--- config.mk ---
export PLATFORM = asap7
export DESIGN_NAME = ptp_event_gen
export DESIGN_NICKNAME = d
export VERILOG_FILES = /design/src/rtl/ptp_pkg.sv /design/src/rtl/ptp_word_mux.sv /design/src/rtl/ptp_event_gen.sv
export SDC_FILE = /design/constraint.sdc
export NUM_CORES = 1
export LEC_CHECK = 0
export BUFFER_PORTS_ARGS = -buffer_cell BUFx2_ASAP7_75t_R
export CAP_MARGIN = 20
export CELL_PAD_IN_SITES_DETAIL_PLACEMENT = 1
export CELL_PAD_IN_SITES_GLOBAL_PLACEMENT = 1
export CORE_MARGIN = 1.2
export CORE_UTILIZATION = 45
export CORNER = BC
export CTS_BUF_LIST = BUFx8_ASAP7_75t_R
export DETAILED_ROUTE_END_ITERATION = 8
export PLACE_DENSITY = 0.82
export RECOVER_POWER = 50
export SLEW_MARGIN = 20
export SYNTH_ARGS = -nofsm -noshare
export SYNTH_HDL_FRONTEND = slang
export SYNTH_SLANG_ARGS = --single-unit
--- constraint.sdc ---
# times in ps, capacitances in fF
create_clock -name clk -period 220 [get_ports clk]
set_input_delay 44 -clock clk [delete_from_list [all_inputs] [get_ports clk]]
set_output_delay 44 -clock clk [all_outputs]
set_load 0.5 [all_outputs]
--- src/rtl/ptp_pkg.sv ---
// Shared PTP constants, message IDs, generator FSM states and per-message field helpers.
package ptp_pkg;

   localparam logic [15:0] ETH_PTP  = 16'h88F7;
   localparam logic [15:0] ETH_VLAN = 16'h8100;
   localparam logic [3:0]  PTP_VER  = 4'h2;
   localparam logic [15:0] PTP_LEN  = 16'd44;

   localparam logic [3:0]  MSG_SYNC = 4'd0;
   localparam logic [3:0]  MSG_DREQ = 4'd1;

   typedef enum logic {
      IDLE = 1'b0,
      SEND = 1'b1
   } state_t;

   // Sync is sent two-step, so its follow-up carries the precise time.
   function automatic logic [15:0] msg_flags(input logic [3:0] msgid);
      return (msgid == MSG_SYNC) ? 16'h0200 : 16'h0000;
   endfunction

   function automatic logic [7:0] msg_control(input logic [3:0] msgid);
      return (msgid == MSG_SYNC) ? 8'h00 : 8'h01;
   endfunction

endpackage

--- src/rtl/ptp_word_mux.sv ---
// Combinational word table for the generated PTP event frame; index -> 32-bit big-endian word.
// PTP_GEN_VLAN_EN inserts an 802.1Q tag as word 3 and shifts the remaining words by one.
module ptp_word_mux
   import ptp_pkg::*;
#(
   parameter logic [47:0] DST_MAC       = 48'h011B19000000,
   parameter logic [47:0] SRC_MAC       = 48'h000000000000,
   parameter logic [63:0] CLOCK_ID      = 64'h0,
   parameter logic [15:0] PORT_NUM      = 16'd1,
   parameter logic [7:0]  DOMAIN        = 8'd0,
   parameter logic [7:0]  LOG_SYNC_INTV = 8'h00,
   parameter logic [15:0] VLAN_TCI      = 16'h0000
) (
   input  logic [3:0]  idx,
   input  logic [3:0]  msgid,
   input  logic [15:0] seqid,
   input  logic [47:0] sec,
   input  logic [31:0] ns,
   output logic [31:0] word
);

   logic [3:0]  pidx;
   logic [7:0]  log_intv;

   always_comb begin
      log_intv = (msgid == MSG_SYNC) ? LOG_SYNC_INTV : 8'h7F;
`ifdef PTP_GEN_VLAN_EN
      pidx = (idx > 4'd3) ? idx - 4'd1 : idx;
`else
      pidx = idx;
`endif
      word = '0;
      case (pidx)
         4'd0:    word = DST_MAC[47:16];
         4'd1:    word = {DST_MAC[15:0], SRC_MAC[47:32]};
         4'd2:    word = SRC_MAC[31:0];
         4'd3:    word = {ETH_PTP, 4'h0, msgid, 4'h0, PTP_VER};
         4'd4:    word = {PTP_LEN, DOMAIN, 8'h00};
         4'd5:    word = {msg_flags(msgid), 16'h0000};
         4'd8:    word = {16'h0000, CLOCK_ID[63:48]};
         4'd9:    word = CLOCK_ID[47:16];
         4'd10:   word = {CLOCK_ID[15:0], PORT_NUM};
         4'd11:   word = {seqid, msg_control(msgid), log_intv};
         4'd12:   word = sec[47:16];
         4'd13:   word = {sec[15:0], ns[31:16]};
         4'd14:   word = {ns[15:0], 16'h0000};
         default: word = '0;
      endcase
`ifdef PTP_GEN_VLAN_EN
      if (idx == 4'd3) word = {ETH_VLAN, VLAN_TCI};
`endif
   end

endmodule

--- src/rtl/ptp_event_gen.sv ---
// PTPv2 Layer-2 event frame generator (Sync / Delay_Req) on a 32-bit packet stream.
// Define PTP_GEN_VLAN_EN to emit 802.1Q-tagged 16-word frames instead of 15-word untagged ones.
module ptp_event_gen
   import ptp_pkg::*;
#(
   parameter logic [47:0] DST_MAC       = 48'h011B19000000,
   parameter logic [47:0] SRC_MAC       = 48'h000000000000,
   parameter logic [63:0] CLOCK_ID      = 64'h0,
   parameter logic [15:0] PORT_NUM      = 16'd1,
   parameter logic [7:0]  DOMAIN        = 8'd0,
   parameter logic [7:0]  LOG_SYNC_INTV = 8'h00,
   parameter logic [15:0] VLAN_TCI      = 16'h0000
) (
   input  logic        clk,
   input  logic        rst_n,
   input  logic        tx_req,
   input  logic        tx_type,
   input  logic [15:0] tx_seqid,
   input  logic [47:0] rtc_sec,
   input  logic [31:0] rtc_ns,
   output logic        tx_ack,
   output logic [31:0] tx_data,
   output logic        tx_valid,
   output logic        tx_sop,
   output logic        tx_eop,
   output logic [1:0]  tx_mod,
   input  logic        tx_ready,
   output logic        tx_done,
   output logic [51:0] tx_infor
);

`ifdef PTP_GEN_VLAN_EN
   localparam logic [3:0] LAST = 4'd15;
`else
   localparam logic [3:0] LAST = 4'd14;
`endif

   state_t      state;
   logic [3:0]  wcnt;
   logic [3:0]  msgid_q;
   logic [15:0] seqid_q;
   logic [47:0] sec_q;
   logic [31:0] ns_q;
   logic [3:0]  nxt_idx;
   logic [31:0] nxt_word;
   logic        xfer;
   logic        accept;
   logic        sop_xfer;

   assign xfer     = tx_valid && tx_ready;
   assign accept   = (state == IDLE) && tx_req;
   assign sop_xfer = (state == SEND) && xfer && (wcnt == 4'd0);
   // The output register always loads the word that will be on the bus next.
   assign nxt_idx  = (state == IDLE) ? 4'd0 : wcnt + 4'd1;
   assign tx_mod   = 2'b00;

   ptp_word_mux #(
      .DST_MAC      (DST_MAC),
      .SRC_MAC      (SRC_MAC),
      .CLOCK_ID     (CLOCK_ID),
      .PORT_NUM     (PORT_NUM),
      .DOMAIN       (DOMAIN),
      .LOG_SYNC_INTV(LOG_SYNC_INTV),
      .VLAN_TCI     (VLAN_TCI)
   ) u_word_mux (
      .idx  (nxt_idx),
      .msgid(msgid_q),
      .seqid(seqid_q),
      .sec  (sec_q),
      .ns   (ns_q),
      .word (nxt_word)
   );

   // Request fields and SOP timestamp: data only, no reset needed.
   always_ff @(posedge clk) begin
      if (accept) begin
         msgid_q <= tx_type ? MSG_DREQ : MSG_SYNC;
         seqid_q <= tx_seqid;
      end
      if (sop_xfer) begin
         sec_q <= rtc_sec;
         ns_q  <= rtc_ns;
      end
   end

   always_ff @(posedge clk or negedge rst_n) begin
      if (!rst_n) begin
         state    <= IDLE;
         wcnt     <= 4'd0;
         tx_ack   <= 1'b0;
         tx_data  <= '0;
         tx_valid <= 1'b0;
         tx_sop   <= 1'b0;
         tx_eop   <= 1'b0;
         tx_done  <= 1'b0;
         tx_infor <= '0;
      end else begin
         tx_ack   <= 1'b0;
         tx_done  <= 1'b0;
         tx_infor <= '0;
         case (state)
            IDLE: begin
               if (tx_req) begin
                  tx_ack   <= 1'b1;
                  wcnt     <= 4'd0;
                  state    <= SEND;
                  tx_valid <= 1'b1;
                  tx_sop   <= 1'b1;
                  tx_eop   <= 1'b0;
                  tx_data  <= nxt_word;
               end
            end
            SEND: begin
               if (xfer) begin
                  if (wcnt == LAST) begin
                     state    <= IDLE;
                     tx_valid <= 1'b0;
                     tx_sop   <= 1'b0;
                     tx_eop   <= 1'b0;
                     tx_data  <= '0;
                     tx_done  <= 1'b1;
                     tx_infor <= {seqid_q, msgid_q, ns_q};
                  end else begin
                     wcnt    <= nxt_idx;
                     tx_sop  <= 1'b0;
                     tx_eop  <= (nxt_idx == LAST);
                     tx_data <= nxt_word;
                  end
               end
            end
            default: state <= IDLE;
         endcase
      end
   end

endmodule

==> impl_metrics.csv, run 1 <==
group,metric,value,unit
outcome,status,"finished with violations",
outcome,violations,"setup timing",
global_route,grt-ovfl-total,0,
route,wl,2570,microns
sta,setup-tns-final,-71.9,ps
synthesis,ys_types,35,
critical_path,cp.arrival,274,ps
layout,multiInputGateArea,38.7,sq um
global_route,gr-usage-all-layers,9.32,%
synthesis,synth-seq-area-share,56.1,%
floorplanning,core_region_area,242,sq um
sta,setup_slack,-8.32,ps
job,max_cap_violations,0,
critical_path,path_buf_inv,1,
sta,min_period,228,ps
synthesis,synth_common_cells,"145 x NOR2x1, 99 x AO21x1, 97 x DFFHQNx1",
route,wl_m4,284,microns
critical_path,path_class,"flop to flop",
critical_path,crit_slowest_cell,"DFFASRHQNx1",
route,wl_m2,932,microns
critical_path,crit_chain,"AND4x1 -> AND4x2 -> BUFx24 -> NOR2x1 -> AO21x1",
layout,drive_above_1_share,31.5,%
critical_path,crit_path_start_kind,"flop",
clocking,clk_pin_slew_worst_paths,17,ps
critical_path,cpPeakStageDelay,60,ps
route,drc,0,
place,hpwlAfterDp,1920,microns
synthesis,synth_top_area_cell,"DFFASRHQNx1",
critical_path,cp_top_family,"simple AND/OR/NAND/NOR gates",
pwr,ir_drop,8.75,mV
sta,worst_pin_slew,151,ps
floorplanning,die-area,330,sq um
pwr,power_density,38500,nW/um^2
synthesis,synthXorXnorAreaFrac,0,%
critical_path,cp_data_required_time,266,ps
synthesis,synthAdderAreaFrac,0,%
route,vias,7557,
synthesis,synth_comb_area_leader,"compound AO/OA/AOI/OAI gates",
place,place_area,131,sq um
sta,finalSetupViolations,15,
route,wl_m3,1220,microns
floorplanning,rows,57,
global_route,grt_pass1_wl,3860,microns
synthesis,netlist_instances,716,
sta,fmax,4380,MHz
clocking,htreeDepth,4,
route,dr.pass1.iters,4,
pwr,total_leakage_power,66.8,nW
synthesis,post-synth-top-count-cell,"NOR2x1",
layout,area_growth,21.9,%
pwr,power.total,0.00525,W
synthesis,ys_ff_latch,188,
synthesis,synth.area.top_cells,"DFFASRHQNx1 31%, DFFHQNx1 25%, NOR2x1 11%",
synthesis,netlist_area,112,sq um
sta,max_slew_margin,52.8,%
synthesis,postSynthAreaPerCell,0.156,sq um
floorplanning,die_y,18.2,microns
sta,hold_viol_final,0,
layout,antenna_cells,0,
global_route,grt_pass1_vias,7289,
synthesis,synth-simple-area-share,14.8,%
place,gp_congestion,0.562,
clocking,cts_sinks,188,
worst_hold_path,hold_path.class,"input port to flop",
layout,final_area,136,sq um
critical_path,end_kind,"flop",
clocking,clock_latency,50,ps
synthesis,yosysWarnings,1,
layout,fillers,1691,
synthesis,synth-compound-area-share,19.8,%
sta,final-max-slew-violation-count,0,
synthesis,synth-async-reset-ratio,48.4,%
place,portBuffers,186,
layout,nets,1098,
critical_path,r2r_start,"wcnt[2]$_DFFE_PN0P_",
floorplanning,die_x,18.2,microns
clocking,clockBufferDepth,2,
clocking,cts_tree,"done",
layout,seqCellArea,62.8,sq um
worst_hold_path,min_from,"tx_seqid[1]",
route,final_antenna_net_count,0,
synthesis,synth_top_area_share,30.9,%
critical_path,crit_start,"wcnt[2]$_DFFE_PN0P_",
sta,final.setup_skew,4.71,ps
route,drt-initial-drc-count,125,
sta,rsz0062_at_grt,"false",
sta,finalCritPeriodShare,104,%
synthesis,ys.flop_type,"DFFHQNx1",
floorplanning,ioPinCount,192,
route,viasPerCell,6.72,
clocking,numCtsBuffers,17,
floorplanning,initial_utilization,46.2,%
critical_path,cp_max_fo,70,
global_route,grt_max_degree,71,
clocking,cts_root_buffer,"BUFx8",
route,routedWlPerCell,2.28,microns
==> final timing paths <==
check                                    endpoint  depth (start not counted)  slack, ps
max                           sec_q[42]$_DFFE_PP_                          5         -8
min                          seqid_q[1]$_DFFE_PP_                          2          5
max reg2reg                   sec_q[42]$_DFFE_PP_                          5         -8
min reg2reg                tx_data[4]$_DFFE_PN0P_                          1         39
max in group asynchronous   tx_infor[3]$_DFF_PN0_                          3        119
min in group asynchronous  tx_infor[20]$_DFF_PN0_                          2         11
==> logic make-up (layout without fill, tap and decap cells) <==
| group | after synthesis | in the layout |
|---|---|---|
| AOI/OAI and AO/OA | 192 | 192 |
| DFF | 188 | 188 |
| and+or+nand+nor | 184 | 184 |
| buffers and inverters | 150 | 350 |
| other | 2 | 96 |
==> per-stage QoR <==
step	setup WS (ps)	hold slack (ps)	std cells	utilization, %
finish	-8.32	5.06	1124	56.4
global route	1.21	2.45	1124	56.4
CTS	14.1	4.81	1119	56.3
detailed placement	17.0	38.4	1086	54.0
global placement	18.7	38.3	1086	54.0
floorplan	33.7	27.1	810	-
==> final cells by class <==
| class | count | share of cell area (%) |
|---|---|---|
| Clock inverter | 13 | 1.53 |
| Tie cell | 96 | 3.08 |
| Tap cell | 114 | 2.44 |
| Clock buffer | 19 | 2.44 |
| Inverter | 95 | 3.10 |
| Timing Repair Buffer | 223 | 13.0 |
| Sequential cell | 188 | 46.1 |
| Multi-Input combinational cell | 376 | 28.4 |
==> registers in the layout (all words and copies together) (netlist names), 4 cells and up <==
| register | cells |
|---|---|
| sec_q | 48 |
| tx_data | 32 |
| tx_infor | 49 |
| wcnt | 4 |
| ns_q | 32 |
| seqid_q | 16 |
==> layout by cell type, fill, tap and decap left out, types with 13 or more instances in the layout <==
cell type,instances
DFFASRHQNx1,91
BUFx2,192
OAI22x1,15
AO21x1,99
BUFx8,19
OA222x2,13
AOI22x1,19
INVx1,92
NOR2x1,145
DFFHQNx1,97
TIEHIx1,91
BUFx3,19
==> report_power, final <==
| part | leakage (nW) | switching, W | internal, W |
|---|---|---|---|
| Sequential | 24.5 | 0.000508 | 0.00203 |
| Clock | 4.14 | 0.000533 | 0.000443 |
| Combinational | 38.2 | 0.000777 | 0.000957 |
| Total | 66.8 | 0.00182 | 0.00343 |
==> timing repair <==
action	CTS	global route
endpoints found under the hold margin	1	0
setup buffers	0	5
setup endpoints to repair	0	21
gates resized for setup	0	0
hold buffers	1	0
==> metal layers <==
layer | track usage (%) | share of wire [%] | up-vias
M7 | 0 | 0 | -
M5 | 2.96 | 4.9 | 2
M3 | 18.5 | 48 | 470
M2 | 20.4 | 36 | 4146
M4 | 3.91 | 11 | 116
M1 | - | - | 2823
M6 | 0 | 0 | 0
Note: power is estimated with default switching activity, not from simulation.
==> inputs of run 2 (changes only) <==
--- a/config.mk
+++ b/config.mk
@@ -16,6 +16,7 @@
 export DETAILED_ROUTE_END_ITERATION = 8
 export PLACE_DENSITY = 0.82
 export RECOVER_POWER = 50
+export REMOVE_ABC_BUFFERS = 1
 export SLEW_MARGIN = 20
 export SYNTH_ARGS = -nofsm -noshare
 export SYNTH_HDL_FRONTEND = slang
==> impl_metrics.csv, run 2 (synthesized netlist as in run 1, its figures left out) <==
group,metric,value,unit
critical_path,r2r_start,"wcnt[2]$_DFFE_PN0P_",
place,hpwlAfterDp,1850,microns
place,place_area,131,sq um
critical_path,crit_path_start_kind,"flop",
layout,seqCellArea,62.8,sq um
critical_path,rrSetupSlack,6,ps
critical_path,path_buf_inv,1,
clocking,cts_tree,"done",
sta,fmax,4670,MHz
route,vias,7492,
layout,nets,1095,
global_route,grt-ovfl-total,0,
place,dp_slack,12.1,ps
clocking,cts_root_buffer,"BUFx8",
sta,worst_pin_slew,114,ps
critical_path,crit_chain,"OR2x2 -> OR4x1 -> BUFx3 -> OA211x2 -> AOI22x1",
layout,final_util,56.2,%
route,viasPerCell,6.68,
global_route,grt_pass1_wl,3840,microns
clocking,cts_sinks,188,
clocking,numCtsBuffers,17,
critical_path,cp.arrival,250,ps
pwr,total_leakage_power,66.5,nW
route,wl,2510,microns
critical_path,crit_slowest_cell,"DFFASRHQNx1",
critical_path,r2r-end,"tx_data[1]$_DFFE_PN0P_",
place,portBuffers,186,
route,drt-initial-drc-count,190,
layout,multiInputGateArea,38.7,sq um
floorplanning,die_x,18.2,microns
layout,instances_no_fill,1121,
floorplanning,die-area,330,sq um
layout,top_register,"tx_infor",
route,routedWlPerCell,2.24,microns
layout,reg_top3,"tx_infor (49), sec_q (48)",
route,drc,0,
layout,largest_register_ffs,49,
layout,layout_commonest_cell,"BUFx2",
layout,antenna_cells,0,
layout,final_area,136,sq um
layout,fillers,1656,
sta,max_slew_margin,64.3,%
floorplanning,ioPinCount,192,
clocking,clock_latency,52,ps
route,dr.pass1.iters,4,
floorplanning,rows,57,
clocking,hold_buffers,0,
critical_path,cp_data_required_time,256,ps
sta,setup_slack,5.96,ps
place,gp_congestion,0.536,
floorplanning,initial_utilization,46.2,%
critical_path,cp_max_fo,16,
critical_path,end_kind,"flop",
sta,finalSetupViolations,0,
clocking,cts_setup_buffers,0,
sta,min_period,214,ps
sta,final-max-slew-violation-count,0,
critical_path,path_class,"flop to flop",
sta,rsz0062_at_grt,"false",
critical_path,cpPeakStageDelay,64,ps
place,dp.cells,1089,
global_route,gr-usage-all-layers,9.32,%
clocking,clk_pin_slew_worst_paths,15,ps
layout,drive_above_1_share,31.3,%
critical_path,cp_top_family,"flip-flops",
sta,hold_viol_final,0,
floorplanning,die_y,18.2,microns
worst_hold_path,hold_path.class,"input port to asynchronous set/reset pin",
clocking,clockBufferDepth,2,
global_route,grt_pass1_vias,7311,
route,final_antenna_net_count,0,
clocking,htreeDepth,4,
job,max_cap_violations,0,
pwr,power_density,38100,nW/um^2
global_route,grt_max_degree,47,
pwr,ir_drop,11.2,mV
layout,most-common-layout-cells,"189 x BUFx2, 145 x NOR2x1, 99 x AO21x1",
clocking,post_cts_resized,0,
layout,area_growth,21.6,%
critical_path,r2r_cells,5,
outcome,status,"completed",
sta,finalCritPeriodShare,97.3,%
floorplanning,core_region_area,242,sq um
sta,final.setup_skew,6.03,ps
## run 2: changes by cell type in the layout (fill, tap and decap cells not counted), sizes merged
cell     before  now
BUF         242  238
CKINVDC       3    4
## run 2: worst max path at each step
stage	end	slack, ps	from	cells past startpoint
floorplan	ns_q[0]$_DFFE_PP_	-335	state$_DFF_PN0_	4
global placement	tx_data[1]$_DFFE_PN0P_	15	wcnt[2]$_DFFE_PN0P_	5
detailed placement	tx_data[1]$_DFFE_PN0P_	12	wcnt[2]$_DFFE_PN0P_	5
CTS	tx_data[1]$_DFFE_PN0P_	9	wcnt[2]$_DFFE_PN0P_	5
global route	tx_data[1]$_DFFE_PN0P_	1	wcnt[2]$_DFFE_PN0P_	5
finish	tx_data[1]$_DFFE_PN0P_	6	wcnt[2]$_DFFE_PN0P_	5
## run 2: where the power goes
group,switching [W],total (W),internal (W)
clock network,0.000537,0.000961,0.000424
registers,0.000484,0.00251,0.00203
logic,0.000771,0.00171,0.000935
## run 2: per-layer routing
metal	up-vias	routed length, microns	track usage (%)
M7	-	0	0
M6	0	0	0
M5	0	152	3.59
M4	128	250	3.61
M3	450	1200	18.7
M2	4097	907	19.9
M1	2817	-	-
## run 2: metrics by stage
stage	total power, W	TNS, ps	hold slack, ps
2_1_floorplan	0.00387	-31346	27.1
3_3_place_gp	0.00423	0	38.2
3_5_place_dp	0.00426	0	38.7
4_1_cts	0.00520	0	3.66
5_1_grt	0.00535	0	0.936
6_report	0.00518	0	2.21
## run 2: final cells by class
| class | instances | area share [%] |
|---|---|---|
| clock inverter | 14 | 1.72 |
| tap | 114 | 2.45 |
| timing repair buffer | 220 | 12.7 |
| multi-input combinational | 376 | 28.5 |
| clock buffer | 18 | 2.32 |
| sequential | 188 | 46.2 |
| inverter | 95 | 3.11 |
| tie | 96 | 3.09 |
==> inputs of run 3 (changes only) <==
--- a/config.mk
+++ b/config.mk
@@ -5,6 +5,7 @@
 export SDC_FILE = /design/constraint.sdc
 export NUM_CORES = 1
 export LEC_CHECK = 0
+export ABC_AREA = 1
 export BUFFER_PORTS_ARGS = -buffer_cell BUFx2_ASAP7_75t_R
 export CAP_MARGIN = 20
 export CELL_PAD_IN_SITES_DETAIL_PLACEMENT = 1
@@ -13,10 +14,12 @@
 export CORE_UTILIZATION = 45
 export CORNER = BC
 export CTS_BUF_LIST = BUFx8_ASAP7_75t_R
+export CTS_CLUSTER_DIAMETER = 30
 export DETAILED_ROUTE_END_ITERATION = 8
-export PLACE_DENSITY = 0.82
+export PLACE_DENSITY = 0.81
 export RECOVER_POWER = 50
 export REMOVE_ABC_BUFFERS = 1
+export SKIP_LAST_GASP = 1
 export SLEW_MARGIN = 20
 export SYNTH_ARGS = -nofsm -noshare
 export SYNTH_HDL_FRONTEND = slang
==> impl_metrics.csv, run 3 <==
group,metric,value,unit
outcome,status,"completed",
layout,area_growth,20.9,%
clocking,htreeDepth,4,
synthesis,synth_common_cells,"141 x INVx1, 140 x NOR2x1, 109 x AOI21x1",
global_route,grt_pass1_wl,4250,microns
synthesis,synth.area.top_cells,"DFFASRHQNx1 28%, DFFHQNx1 23%, AOI21x1 10%",
clocking,clockBufferDepth,2,
place,portBuffers,186,
clocking,post_cts_resized,0,
clocking,cts_sinks,188,
critical_path,cp_max_fo,20,
layout,fillers,1884,
floorplanning,core_region_area,267,sq um
layout,drive_above_1_share,27.6,%
route,final_antenna_net_count,0,
route,dr.pass1.iters,4,
floorplanning,rows,60,
global_route,grt-ovfl-total,0,
pwr,total_leakage_power,78.6,nW
route,drt-initial-drc-count,102,
sta,finalCritPeriodShare,97.2,%
floorplanning,ioPinCount,192,
floorplanning,initial_utilization,46.0,%
route,wl_m3,1300,microns
floorplanning,die_x,18.9,microns
sta,rsz0062_at_grt,"false",
critical_path,path_buf_inv,3,
critical_path,cp_top_family,"simple AND/OR/NAND/NOR gates",
critical_path,crit_slowest_cell,"DFFASRHQNx1",
critical_path,crit_path_start_kind,"flop",
clocking,clock_latency,51,ps
sta,hold_viol_final,0,
critical_path,end_kind,"flop",
synthesis,ys.flop_type,"DFFHQNx1",
global_route,grt_pass1_vias,8022,
route,vias,8292,
layout,reg_top3,"tx_infor (49), sec_q (48)",
sta,min_period,214,ps
sta,setup-tns-final,0,ps
synthesis,ys_ff_latch,188,
layout,layout_commonest_cell,"BUFx2",
job,max_cap_violations,0,
clocking,cts_tree,"done",
layout,final_area,148,sq um
sta,finalSetupViolations,0,
route,wl_m2,1100,microns
pwr,ir_drop,11.8,mV
layout,most-common-layout-cells,"191 x BUFx2, 142 x INVx1, 140 x NOR2x1",
synthesis,ys_types,34,
synthesis,netlist_area,123,sq um
clocking,clk_pin_slew_worst_paths,15,ps
synthesis,synth_top_area_cell,"DFFASRHQNx1",
synthesis,postSynthAreaPerCell,0.144,sq um
floorplanning,die-area,358,sq um
critical_path,cp.arrival,258,ps
worst_hold_path,hold_path.class,"input port to asynchronous set/reset pin",
critical_path,path_common_cell,"NOR2x1",
layout,antenna_cells,0,
sta,worst_pin_slew,127,ps
route,viasPerCell,6.51,
pwr,power_density,34500,nW/um^2
critical_path,crit_chain,"BUFx3 -> INVx4 -> AND3x2 -> NOR2x2 -> BUFx6f -> NOR2x1 -> NOR2x1 -> AO21x1",
clocking,numCtsBuffers,17,
global_route,gr-usage-all-layers,9.31,%
critical_path,cpPeakStageDelay,47,ps
synthesis,synth-seq-area-share,51.1,%
critical_path,cp_data_required_time,264,ps
place,hpwlAfterDp,2050,microns
sta,final.setup_skew,4.86,ps
synthesis,synth-async-reset-ratio,48.4,%
sta,whs,1.93,ps
layout,top_register,"tx_infor",
layout,nets,1241,
route,wl,2760,microns
synthesis,yosysWarnings,1,
layout,final_util,55.6,%
route,wl_m4,228,microns
critical_path,path_class,"flop to flop",
sta,final-max-slew-violation-count,0,
place,dp.cells,1232,
clocking,hold_buffers,0,
synthesis,post-synth-top-count-cell,"INVx1",
route,routedWlPerCell,2.17,microns
clocking,cts_root_buffer,"BUFx8",
synthesis,netlist_instances,852,
sta,fmax,4670,MHz
place,gp_congestion,0.534,
sta,max_slew_margin,60.2,%
route,drc,0,
global_route,grt_max_degree,35,
layout,largest_register_ffs,49,
layout,instances_no_fill,1273,
synthesis,synth_top_area_share,28.1,%
place,place_area,142,sq um
floorplanning,die_y,18.9,microns
## run 3: cell count changes in the layout (fill, tap and decap cells not counted), sizes merged, moves of 14 or more
| cell | previous run | this run |
|---|---|---|
| AOI21 | 6 | 109 |
| OAI21 | 1 | 17 |
| BUF | 238 | 252 |
| OAI22 | 15 | 0 |
| NAND2 | 10 | 27 |
| AND3 | 2 | 60 |
| INV | 105 | 160 |
| AO21 | 99 | 23 |
## run 3: repair_timing
| action | 4_1_cts | 5_1_grt |
|---|---|---|
| setup endpoints to repair | 1 | 4 |
| pin swaps | 1 | 0 |
| setup buffers | 4 | 5 |
| cloned | 0 | 0 |
## run 3: metrics by stage
step                      worst slack [ps]  total power [W]
after floorplan                       -514          0.00371
after global placement                7.29          0.00415
after detailed placement              3.09          0.00419
after CTS                             4.73          0.00512
after global routing                0.0772          0.00530
final                                 6.08          0.00513
## run 3: final cells by class
cell class	instances	area, sq um	share of cell area [%]
Clock buffer	19	3.32	2.24
Clock inverter	13	2.16	1.45
Inverter	151	6.88	4.64
Multi-Input combinational cell	453	46.8	31.6
Sequential cell	188	62.8	42.3
Tap cell	120	3.50	2.36
Tie cell	96	4.20	2.83
Timing Repair Buffer	233	18.7	12.6
## run 3: path summary, 6_finish.rpt
path                                startpoint                 endpoint  slack, ps  cells past startpoint
setup reg to reg               state$_DFF_PN0_      wcnt[0]$_DFFE_PN0P_          6                      8
hold reg to reg            sec_q[19]$_DFFE_PP_      sec_q[19]$_DFFE_PP_         35                      1
min in group clk                   rtc_sec[34]      sec_q[34]$_DFFE_PP_          4                      3
setup / recovery               state$_DFF_PN0_      wcnt[0]$_DFFE_PN0P_          6                      8
hold / removal                           rst_n  tx_data[19]$_DFFE_PN0P_          2                      1
max in group asynchronous                rst_n    tx_infor[5]$_DFF_PN0_        136                      2
## run 3: worst register-to-register path, stage delays in order, from the launching register on
cell and delay [ps]:
DFFASRHQNx1 47, BUFx3 20, INVx4 10, AND3x2 30, NOR2x2 13, BUFx6f 23
NOR2x1 35, NOR2x1 15, AO21x1 18
## run 3: layer usage
| layer | vias to the layer above | share of wire, % | GRT usage (%) |
|---|---|---|---|
| M7 | - | 0 | 0 |
| M2 | 4506 | 40 | 21.7 |
| M1 | 3168 | - | - |
| M4 | 125 | 8.3 | 2.50 |
| M6 | 0 | 0 | 0 |
| M3 | 493 | 47 | 18.4 |
| M5 | 0 | 4.6 | 3.12 |
## run 3: report_power, final
group / switching [W] / internal [W]
Sequential: 0.000400 / 0.00194
Combinational: 0.000994 / 0.000835
Clock: 0.000519 / 0.000436
Total: 0.00191 / 0.00321
## run 3: kinds of logic (layout without fill, tap and decap cells)
kind of cell | after synthesis | after routing | synth area share (%)
compound gates | 192 | 192 | 18.2
simple gates | 261 | 261 | 19.9
flops | 188 | 188 | 51.1
buf+inv | 209 | 416 | 10.7
other cells | 2 | 96 | 0.0713
